`src/rtl/seg_display_driver.sv`:
```
// Binary-to-BCD converter (serial double-dabble, 4 digits) with a multiplexed
// active-low 7-segment display driver; values above 9999 display as dashes.
module seg_display_driver #(
    parameter int unsigned REFRESH_DIV = 50000
) (
    input  logic        clk,
    input  logic        reset,
    input  logic        load,
    input  logic [31:0] value,
    output logic        busy,
    output logic        done,
    output logic        ovf,
    output logic [3:0]  tho,
    output logic [3:0]  hun,
    output logic [3:0]  ten,
    output logic [3:0]  one,
    output logic [6:0]  seg,
    output logic [3:0]  an
);

    typedef enum logic [1:0] {
        IDLE  = 2'd0,
        SHIFT = 2'd1,
        DONE  = 2'd2
    } state_t;

    localparam logic [15:0] LP_DIV_LAST = 16'(REFRESH_DIV - 1);

    state_t      r_state;
    logic [13:0] r_sr;
    logic [15:0] r_bcd;
    logic [3:0]  r_cnt;
    logic        r_ovf_pend;
    logic        r_busy;
    logic        r_done;
    logic        r_ovf;
    logic [3:0]  r_tho, r_hun, r_ten, r_one;
    logic [15:0] r_refresh;
    logic [1:0]  r_sel;
    logic [6:0]  r_seg;
    logic [3:0]  r_an;

    logic [14:0] w_adj;
    logic [3:0]  w_digit;

    function automatic logic [6:0] f_seg(input logic [3:0] d);
        case (d)
            4'd0:    f_seg = 7'b1000000;
            4'd1:    f_seg = 7'b1111001;
            4'd2:    f_seg = 7'b0100100;
            4'd3:    f_seg = 7'b0110000;
            4'd4:    f_seg = 7'b0011001;
            4'd5:    f_seg = 7'b0010010;
            4'd6:    f_seg = 7'b0000010;
            4'd7:    f_seg = 7'b1111000;
            4'd8:    f_seg = 7'b0000000;
            4'd9:    f_seg = 7'b0010000;
            4'hF:    f_seg = 7'b0111111;
            default: f_seg = 7'b1111111;
        endcase
    endfunction

    // The thousands nibble is at most 4 before the last shift (input <= 9999),
    // so only the lower three nibbles ever need the +3 correction.
    always_comb begin
        w_adj = r_bcd[14:0];
        for (int i = 0; i < 3; i++) begin
            if (r_bcd[4*i +: 4] >= 4'd5) begin
                w_adj[4*i +: 4] = r_bcd[4*i +: 4] + 4'd3;
            end
        end
    end

    always_ff @(posedge clk or posedge reset) begin
        if (reset) begin
            r_state    <= IDLE;
            r_sr       <= '0;
            r_bcd      <= '0;
            r_cnt      <= '0;
            r_ovf_pend <= 1'b0;
            r_busy     <= 1'b0;
            r_done     <= 1'b0;
            r_ovf      <= 1'b0;
            r_tho      <= '0;
            r_hun      <= '0;
            r_ten      <= '0;
            r_one      <= '0;
        end else begin
            r_done <= 1'b0;
            case (r_state)
                IDLE: begin
                    if (load) begin
                        r_busy <= 1'b1;
                        if (value > 32'd9999) begin
                            r_ovf_pend <= 1'b1;
                            r_state    <= DONE;
                        end else begin
                            r_ovf_pend <= 1'b0;
                            r_sr       <= value[13:0];
                            r_bcd      <= '0;
                            r_cnt      <= '0;
                            r_state    <= SHIFT;
                        end
                    end
                end
                SHIFT: begin
                    r_bcd <= {w_adj, r_sr[13]};
                    r_sr  <= {r_sr[12:0], 1'b0};
                    r_cnt <= r_cnt + 4'd1;
                    if (r_cnt == 4'd13) begin
                        r_state <= DONE;
                    end
                end
                DONE: begin
                    if (r_ovf_pend) begin
                        r_tho <= 4'hF;
                        r_hun <= 4'hF;
                        r_ten <= 4'hF;
                        r_one <= 4'hF;
                        r_ovf <= 1'b1;
                    end else begin
                        r_tho <= r_bcd[15:12];
                        r_hun <= r_bcd[11:8];
                        r_ten <= r_bcd[7:4];
                        r_one <= r_bcd[3:0];
                        r_ovf <= 1'b0;
                    end
                    r_done  <= 1'b1;
                    r_busy  <= 1'b0;
                    r_state <= IDLE;
                end
                default: r_state <= IDLE;
            endcase
        end
    end

    always_comb begin
        case (r_sel)
            2'd0:    w_digit = r_one;
            2'd1:    w_digit = r_ten;
            2'd2:    w_digit = r_hun;
            default: w_digit = r_tho;
        endcase
    end

    // an and seg are both registered from the same select so they change together.
    always_ff @(posedge clk or posedge reset) begin
        if (reset) begin
            r_refresh <= '0;
            r_sel     <= '0;
            r_an      <= 4'b1110;
            r_seg     <= 7'b1000000;
        end else begin
            if (r_refresh == LP_DIV_LAST) begin
                r_refresh <= '0;
                r_sel     <= r_sel + 2'd1;
            end else begin
                r_refresh <= r_refresh + 16'd1;
            end
            r_an  <= ~(4'b0001 << r_sel);
            r_seg <= f_seg(w_digit);
        end
    end

    assign busy = r_busy;
    assign done = r_done;
    assign ovf  = r_ovf;
    assign tho  = r_tho;
    assign hun  = r_hun;
    assign ten  = r_ten;
    assign one  = r_one;
    assign seg  = r_seg;
    assign an   = r_an;

endmodule

```
`config.mk`:
```
export PLATFORM = ihp-sg13g2
export DESIGN_NAME = seg_display_driver
export DESIGN_NICKNAME = d
export VERILOG_FILES = /design/src/rtl/seg_display_driver.sv
export SDC_FILE = /design/constraint.sdc
export NUM_CORES = 1
export LEC_CHECK = 0
export ABC_AREA = 1
export BUFFER_PORTS_ARGS = -buffer_cell sg13g2_buf_1
export CAP_MARGIN = 30
export CORE_ASPECT_RATIO = 0.7
export CORE_MARGIN = 20
export CORE_UTILIZATION = 56
export CTS_CLUSTER_SIZE = 5
export DETAILED_ROUTE_END_ITERATION = 10
export GPL_TIMING_DRIVEN = 1
export HOLD_SLACK_MARGIN = 0.1
export PLACE_DENSITY_LB_ADDON = 0.1
export SYNTH_ARGS = -nofsm -noshare
export SYNTH_HDL_FRONTEND = slang
export SYNTH_SLANG_ARGS = --single-unit
```
`constraint.sdc`:
```
create_clock -name clk -period 2.5 [get_ports clk]
set_clock_uncertainty 0.15 [all_clocks]
set_input_delay 0.375 -clock clk [delete_from_list [all_inputs] [get_ports clk]]
set_output_delay 0.375 -clock clk [all_outputs]
set_load 0.02 [all_outputs]
```
==> impl_metrics.tcl, run 1 <==
set metrics [dict create \
    status "complete, but fails checks" \
    violations "fanout limit" \
    firstDrtPassIters 5 \
    die_y_microns 133.5 \
    dp_hpwl_microns 9231 \
    htreeDepth 4 \
    via_count 3023 \
    syn_avg_cell_area_sq_um 16.47 \
    rsz0062_at_grt "no" \
    powerDensity_mw_per_mm2 379.1 \
    path_delay_family "simple AND/OR/NAND/NOR gates" \
    synth_common_cells "dfrbpq_1, inv_1, nand2_1, o21ai_1, nor2_1" \
    port_buffers 64 \
    synth_top_area_cell "dfrbpq_1" \
    grt_usage_pct 7.144 \
    final_area_sq_mm 0.008078 \
    end_kind "register" \
    fmax_mhz 512.9 \
    routed_wl_microns 11800 \
    grt_pass1_vias 3174 \
    yosysMostFrequentCell "dfrbpq_1" \
    yosysWarnings 1 \
    syn_inst 425 \
    clk_latency_ns 0.33 \
    synth_seq_cells 85 \
    place_inst 507 \
    syn2layout_area_growth_pct 15.43 \
    fin_crit_sh_pct 77.99 \
    slew_headroom_pct 88.63 \
    post_cts_resized 0 \
    worst_path_most_repeated_cell "nor3_2" \
    min_period_ns 1.950 \
    crit_type "register to register" \
    cts_tree "built" \
    worst_slew_pin_slew_ns 0.2852 \
    clockBufferDepth 2 \
    finalSetupViolations 0 \
    setup_ws_ns 0.5502 \
    synthFlopType "dfrbpq_1" \
    cp_slowest_cell "nand4_1" \
    io_pins 65 \
    cts_setup_buffers 0 \
    crit_chain "nand2_2 -> nor3_2 -> nand4_1 -> nor3_2 -> nand3_1 -> nor3_2 -> nand3_1 -> nand2_1 -> nor2b_2" \
    dpl-instance-area_sq_mm 0.007593 \
    grt_overflow_total 0 \
    dieArea_sq_mm 0.02318 \
    ant_nets 0 \
    cts_root_buf "buf_4" \
    grt_pass1_wl_microns 19130 \
    vdd_drop_max_mv 9.242 \
    cts_buffers 17 \
    wl_per_cell_microns 21.96 \
    core-area_sq_mm 0.01211 \
    critPathLaunchType "register" \
    ys_types 25 \
    syn_area_sq_mm 0.006998 \
    synth_area_leaders "dfrbpq_1, nand2_1, inv_1" \
    drv_fanout 1 \
    antenna_found_initial 0 \
    cap_violations 0 \
    r2r_slack_ns 0.55 \
    p_leak_nw 293.0 \
    nWellTaps 0 \
    min_path_type "register to register" \
    drive_gt1_share_pct 4.655 \
    start_util_pct 57.81 \
    num_rows 24 \
    cpPeakStageDelay_ns 0.29 \
    seq_area_frac_synth_pct 59.51 \
    yosys.area.top_type_share_pct 59.51 \
    final.setup.tns_ns 0 \
    worstPathRequired_ns 2.57 \
    critPathMaxFanout 5 \
    stdcell_count 537 \
    die_w_microns 173.6 \
    diodes 0 \
    crit_arrival_ns 2.02 \
    holdBufCountCts 2 \
    drv_slew 0 \
    dp_worst_setup_slack_ns 0.5621 \
    finalWeightedCongestion 0.5906 \
    routed_via_density 5.629 \
    p_total_mw 3.063 \
    fin_nets 563 \
    drc 0 \
    syn-num-nets 460 \
    clkSinkCount 85 \
    path_clk_slew_ns 0.03 \
    hold_viol_final 0 \
    path_buf_inv 0 \
    grt_max_degree 17 \
    drt_iter0_markers 164 \
]
-- cell usage in the layout (no fill, tap or decap) --
cell type      synthesis  layout
nor2b_2                1       1
xor2_1                 3       3
nand3_1               10      10
buf_8                  0      16
a21oi_1               22      22
and3_1                 1       1
nor3_1                 5       5
nand2_2                2       2
nor4_1                 5       5
nand4_1                3       3
and2_1                 1       1
buf_4                  0       1
nand2b_1               3       3
inv_1                 69      80
a22oi_1               27      27
nor2_1                32      32
nor2b_1               17      17
xnor2_1               11      11
a21o_1                 5       5
o21ai_1               40      40
buf_1                 11      93
nand3b_1               1       1
dlygate4sd3_1          0       2
nor3_2                 3       3
nand2_1               66      66
nand2b_2               1       1
dfrbpq_1              85      85
inv_2                  1       1
-- final cells by class --
| type | count | area [sq um] |
|---|---|---|
| Sequential cell | 85 | 4164 |
| Fill cell | 610 | 4028 |
| Multi-Input combinational cell | 259 | 2371 |
| Timing Repair Buffer | 95 | 707.6 |
| Clock buffer | 17 | 391.9 |
| Inverter | 70 | 382.8 |
| Clock inverter | 11 | 59.88 |
-- power breakdown --
group | switching, mW | internal [mW]
logic | 0.151 | 0.0769
clock network | 0.347 | 0.495
registers | 0.0444 | 1.95
-- flip-flops by register name, summed over array words and instances, names as in the netlist, 4 cells and up --
| signal | count |
|---|---|
| an | 4 |
| hun | 4 |
| one | 4 |
| r_bcd | 16 |
| r_cnt | 4 |
| r_refresh | 16 |
| r_sr | 14 |
| seg | 7 |
| ten | 4 |
| tho | 4 |
-- metrics by stage --
stage / hold WS [ns] / utilization, %
detailed placement: 0.1301 / 62.72
global route: 0.1311 / 66.73
floorplan: 0.1080 / -
global placement: 0.1213 / 62.72
finish: 0.1388 / 66.73
CTS: 0.1317 / 66.73
-- routing by layer --
layer	global-route usage (%)	part of all wire (%)	routed length [microns]	up-vias
Metal1	-	-	-	1668
Metal2	17.31	52	6154	1331
Metal3	11.93	47	5549	24
Metal4	0	0.77	91	0
Metal5	0	0	0	-
-- final timing paths --
| path | from | end | cells after the start |
|---|---|---|---|
| max reg2reg | r_refresh[0] | r_refresh[15] | 9 |
| min reg2reg | r_refresh[7] | r_refresh[7] | 1 |
| max | r_refresh[0] | r_refresh[15] | 9 |
| min in group asynchronous | reset | r_refresh[2] | 2 |
| min | r_refresh[7] | r_refresh[7] | 1 |
| max in group asynchronous | reset | busy | 4 |
-- logic make-up after synthesis --
| family | after synthesis | synth area share [%] |
|---|---|---|
| AO/OA/AOI/OAI | 94 | 13.13 |
| XOR/XNOR | 14 | 2.904 |
| buffers and inverters | 81 | 6.612 |
| flip-flops | 85 | 59.51 |
| AND/OR/NAND/NOR | 151 | 17.84 |
(Power assumes the default switching activity.)
==> inputs of run 2 (changes only) <==
==> constraint.sdc (replaced) <==
create_clock -name clk -period 1.8 [get_ports clk]
set_clock_uncertainty 0.15 [all_clocks]
set_input_delay 0.27 -clock clk [delete_from_list [all_inputs] [get_ports clk]]
set_output_delay 0.27 -clock clk [all_outputs]
set_load 0.02 [all_outputs]
==> run 2 against run 1 <==
  * The run still ends with fanout limit unresolved
  * Routed wire length rose by 1.9%
  * Largest power group unchanged
  * Cell count grew 4.7%
  * First-iteration DRC count shrank 13%
  * Cell area grew 4.3%
  * Worst setup slack got worse by 0.39 ns
==> impl_metrics.tcl, run 2 (synthesis gave the netlist of run 1 again) <==
set metrics [dict create \
    status "complete, but fails checks" \
    violations "fanout limit" \
    intPower_mw 3.528 \
    syn2layout_area_growth_pct 20.40 \
    drv_fanout 1 \
    grt_pass1_vias 3288 \
    drt_iter0_markers 142 \
    num_rows 24 \
    worst_slew_pin_slew_ns 0.3526 \
    worst_path_most_repeated_cell "nand2_1" \
    finalWeightedCongestion 0.6029 \
    routed_wl_microns 12020 \
    drv_slew 0 \
    path_delay_family "buffers and inverters" \
    start_util_pct 57.81 \
    fin_nets 588 \
    wl_per_cell_microns 21.39 \
    finalSetupViolations 0 \
    ant_nets 0 \
    via_count 3177 \
    drive_gt1_share_pct 5.694 \
    wl_metal4_microns 143 \
    htreeDepth 4 \
    final_common_cell "buf_1" \
    place_inst 516 \
    antenna_found_initial 0 \
    fmax_mhz 609.1 \
    hold_viol_final 0 \
    vdd_drop_max_mv 6.186 \
    dieArea_sq_mm 0.02318 \
    nFillCells 583 \
    grt_max_degree 17 \
    critPathLaunchType "input port" \
    crit_type "input port to register" \
    final.setup.tns_ns 0 \
    drc 0 \
    power.switching_mw 0.7547 \
    end_kind "register" \
    clk_latency_ns 0.33 \
    firstDrtPassIters 4 \
    multi_input_area_sq_mm 0.002371 \
    path_buf_inv 3 \
    dp_hpwl_microns 9194 \
    nWellTaps 0 \
    pwr-share-seq_pct 64.6 \
    final_cell_mix "buf_1, dfrbpq_1, inv_1" \
    routed_via_density 5.653 \
    p_leak_nw 278.2 \
    min_period_ns 1.642 \
    diodes 0 \
    stdcell_count 562 \
    cp_slowest_cell "dlygate4sd3_1" \
    wl_metal3_microns 5637 \
    critPathMaxFanout 2 \
    fin_crit_sh_pct 91.20 \
    cts_buffers 17 \
    slew_headroom_pct 85.94 \
    die_y_microns 133.5 \
    port_buffers 64 \
    rsz0062_at_grt "no" \
    clockBufferDepth 2 \
    min_path_type "register to register" \
    powerDensity_mw_per_mm2 508.3 \
    path_clk_slew_ns 0.03 \
    cpPeakStageDelay_ns 0.39 \
    cts_root_buf "buf_4" \
    core-area_sq_mm 0.01211 \
    die_w_microns 173.6 \
    cap_violations 0 \
    cts_tree "built" \
    pwr-share-comb_pct 8.2 \
    p_sw_share_pct 17.62 \
    grt_usage_pct 7.311 \
    crit_arrival_ns 1.71 \
    reg_top3 "r_bcd x16, r_refresh x16, r_sr x14" \
    grt_overflow_total 0 \
    dr.max_layer_used "Metal4" \
    grt_pass1_wl_microns 19640 \
    cts_setup_buffers 0 \
    crit_chain "dlygate4sd3_1 -> buf_1 -> nor2_1 -> nand2_1 -> nand4_1 -> nand2_1 -> nand2_1 -> nand4_1 -> nor2_1 -> nand2_1 -> dlygate4sd3_1 -> nand2_1" \
    worstPathRequired_ns 1.87 \
    regArea_sq_mm 0.004164 \
    io_pins 65 \
    clkSinkCount 85 \
    wl_metal2_microns 6242 \
    clkPwrFrac_pct 27.2 \
]
-- run 2: changes by cell type in the layout (fill, tap and decap cells not counted) --
cell / change
dlygate4sd3_1: +17
buf_2: +6
buf_1: +2
inv_1: -1
inv_2: +1
-- run 2: area by class of cell --
cell class / count / area share, %
Sequential cell: 85 / 49.42
Inverter: 70 / 4.565
Clock inverter: 11 / 0.7106
Clock buffer: 17 / 4.651
Multi-Input combinational cell: 259 / 28.14
Timing Repair Buffer: 120 / 12.51
-- run 2: what timing repair did --
item | CTS | global route
setup endpoints to repair | 0 | 26
gates resized for setup | 0 | 3
hold buffers | 19 | 0
endpoints found under the hold margin | 19 | 0
-- run 2: metrics by stage --
step                      hold WS, ns  power [mW]  worst slack, ns  utilization [%]  cell area [sq um]
final                          0.1318       4.283           0.1583            69.60               8426
after global routing           0.1465       4.437          0.02432            69.60               8426
after CTS                      0.1326       4.306           0.1639            69.62               8428
after detailed placement       0.1217       3.115           0.1777            63.32               7666
after global placement         0.1191       3.109           0.2434            63.32               7666
after floorplan                0.1080       2.989           0.2240                -               7000
-- run 2: final timing paths --
check                        startpoint            end  slack (ns)  cells past startpoint
hold reg to reg            r_refresh[1]   r_refresh[1]        0.13                      1
max in group asynchronous         reset      r_bcd[13]        0.55                      5
setup reg to reg           r_refresh[0]  r_refresh[15]        0.25                      9
min in group asynchronous         reset   r_refresh[1]        0.41                      3
setup / recovery               value[4]        r_sr[0]        0.16                     12
hold / removal             r_refresh[1]   r_refresh[1]        0.13                      1
-- run 2: power by group through the flow --
stage	clock, mW	sequential [mW]	combinational, mW
after floorplan	0	2.79	0.203
after global placement	0	2.79	0.319
after detailed placement	0	2.79	0.323
after CTS	1.19	2.77	0.348
after global routing	1.25	2.78	0.405
final	1.17	2.77	0.352
-- run 2: routing by layer --
layer	up-vias	GRT usage [%]
Metal4	0	0
Metal5	-	0
Metal2	1414	18.18
Metal3	41	11.87
Metal1	1722	-
==> inputs of run 3 (changes only) <==
--- a/config.mk
+++ b/config.mk
@@ -10,7 +10,7 @@
 export CAP_MARGIN = 30
 export CORE_ASPECT_RATIO = 0.7
 export CORE_MARGIN = 20
-export CORE_UTILIZATION = 56
+export CORE_UTILIZATION = 50
 export CTS_CLUSTER_SIZE = 5
 export DETAILED_ROUTE_END_ITERATION = 10
 export GPL_TIMING_DRIVEN = 1
==> run 3 against run 2 <==
  * The flow still finishes with violations (fanout limit)
  * First-iteration DRC count decreased by 14%
  * Count of clock-buffer cells in the layout unchanged
  * Non-clock buffer count decreased by 2
  * Sequential power about the same
  * Global-route usage decreased by 0.57 points
  * Critical path type unchanged
  * Largest cell class unchanged
==> impl_metrics.tcl, run 3 (synthesis gave the netlist of run 1 again) <==
set metrics [dict create \
    status "complete, but fails checks" \
    violations "fanout limit" \
    drt_iter0_markers 122 \
    grt_pass1_vias 3254 \
    num_rows 25 \
    wl_per_cell_microns 21.61 \
    wl_metal3_microns 5839 \
    htreeDepth 4 \
    path_clk_slew_ns 0.03 \
    rsz0062_at_grt "no" \
    cts_tree "built" \
    critPathMaxFanout 7 \
    setup_ws_ns 0.1547 \
    stdcell_count 560 \
    hold_ws_ns 0.1116 \
    wl_metal4_microns 132 \
    wl_metal2_microns 6126 \
    drive_gt1_share_pct 5.357 \
    diodes 0 \
    drc 0 \
    clk_latency_ns 0.29 \
    min_path_type "input port to register" \
    crit_arrival_ns 1.65 \
    min_period_ns 1.645 \
    drv_slew 0 \
    cts_buffers 17 \
    cts_root_buf "buf_8" \
    final.setup.tns_ns 0 \
    cap_violations 0 \
    clkSinkCount 85 \
    grt_pass1_wl_microns 19630 \
    ant_nets 0 \
    fin_nets 586 \
    syn2layout_area_growth_pct 24.47 \
    firstDrtPassIters 4 \
    vdd_drop_max_mv 6.211 \
    final_common_cell "buf_1" \
    worst_slew_pin_slew_ns 0.3051 \
    antenna_found_initial 0 \
    finalSetupViolations 0 \
    dp_worst_setup_slack_ns 0.2113 \
    grt_max_degree 17 \
    p_leak_nw 345.3 \
    hold_viol_final 0 \
    die_y_microns 139.0 \
    clockBufferDepth 2 \
    dpl-instance-area_sq_mm 0.007689 \
    fmax_mhz 607.8 \
    fin_crit_sh_pct 91.40 \
    p_total_mw 5.067 \
    nFillCells 649 \
    post_cts_resized 0 \
    place_inst 519 \
    dp_hpwl_microns 9395 \
    routed_via_density 5.616 \
    start_util_pct 52.48 \
    final_util_pct 65.32 \
    drv_fanout 1 \
    final_area_sq_mm 0.008711 \
    grt_usage_pct 6.741 \
    port_buffers 64 \
    crit_type "input port to register" \
    via_count 3145 \
    finalWeightedCongestion 0.5800 \
    routed_wl_microns 12100 \
    cts_setup_buffers 0 \
    slew_headroom_pct 87.83 \
    reg_top3 "r_bcd x16, r_refresh x16, r_sr x14" \
    end_kind "register" \
    core-area_sq_mm 0.01334 \
    nWellTaps 0 \
    grt_overflow_total 0 \
    dieArea_sq_mm 0.02521 \
    final_cell_mix "buf_1, dfrbpq_1, inv_1" \
    die_w_microns 181.4 \
    powerDensity_mw_per_mm2 581.6 \
    io_pins 65 \
    critPathLaunchType "input port" \
    worstPathRequired_ns 1.81 \
]
==> run 3: cell types whose count changed in the layout (fill, tap and decap cells not counted), sizes merged <==
cell,delta
buf,+4
dlygate4sd3,-6
==> run 3: path summary, 6_finish.rpt <==
check	to	depth (start not counted)	start	slack [ns]
min in group asynchronous	r_sr[7]	3	reset	0.44
worst min-delay path	r_sr[9]	4	value[9]	0.11
worst max-delay path	r_bcd[11]	14	value[6]	0.15
worst min register to register	r_refresh[1]	1	r_refresh[1]	0.13
max in group asynchronous	seg[1]	5	reset	0.55
worst max register to register	r_refresh[15]	9	r_refresh[0]	0.26
==> run 3: layer usage <==
| layer | GRT usage, % | part of all wire, % |
|---|---|---|
| Metal5 | 0 | 0 |
| Metal4 | 0 | 1.1 |
| Metal3 | 11.66 | 48 |
| Metal2 | 15.76 | 51 |
==> run 3: critical path, stage by stage <==
cell and delay, ns:
dlygate4sd3_1 0.35, buf_1 0.08, nor2_1 0.04, nand2_1 0.04
nand4_1 0.12, nand2_1 0.06, nand2_1 0.05, nand4_1 0.06
nand3_1 0.10, nand2_1 0.07, buf_2 0.12, buf_1 0.16
nand2_1 0.08, o21ai_1 0.05
==> run 3: repair_timing <==
| item | in CTS | in global routing |
|---|---|---|
| hold endpoints to repair | 16 | 0 |
| setup endpoints to repair | 0 | 0 |
| hold buffers | 13 | 0 |
==> run 3: layout make-up <==
| type | instances | area [sq um] | share of cell area [%] |
|---|---|---|---|
| Multi-Input combinational cell | 259 | 2371 | 27.22 |
| Sequential cell | 85 | 4164 | 47.80 |
| Inverter | 70 | 384.7 | 4.416 |
| Clock inverter | 11 | 59.88 | 0.6874 |
| Clock buffer | 17 | 749.3 | 8.602 |
| Timing Repair Buffer | 118 | 981.6 | 11.27 |
==> run 3: power by group <==
group / switching (mW) / total (mW) / internal (mW)
Combinational: 0.217 / 0.345 / 0.128
Clock: 0.603 / 1.95 / 1.35
Sequential: 0.0616 / 2.77 / 2.71
Total: 0.882 / 5.07 / 4.18
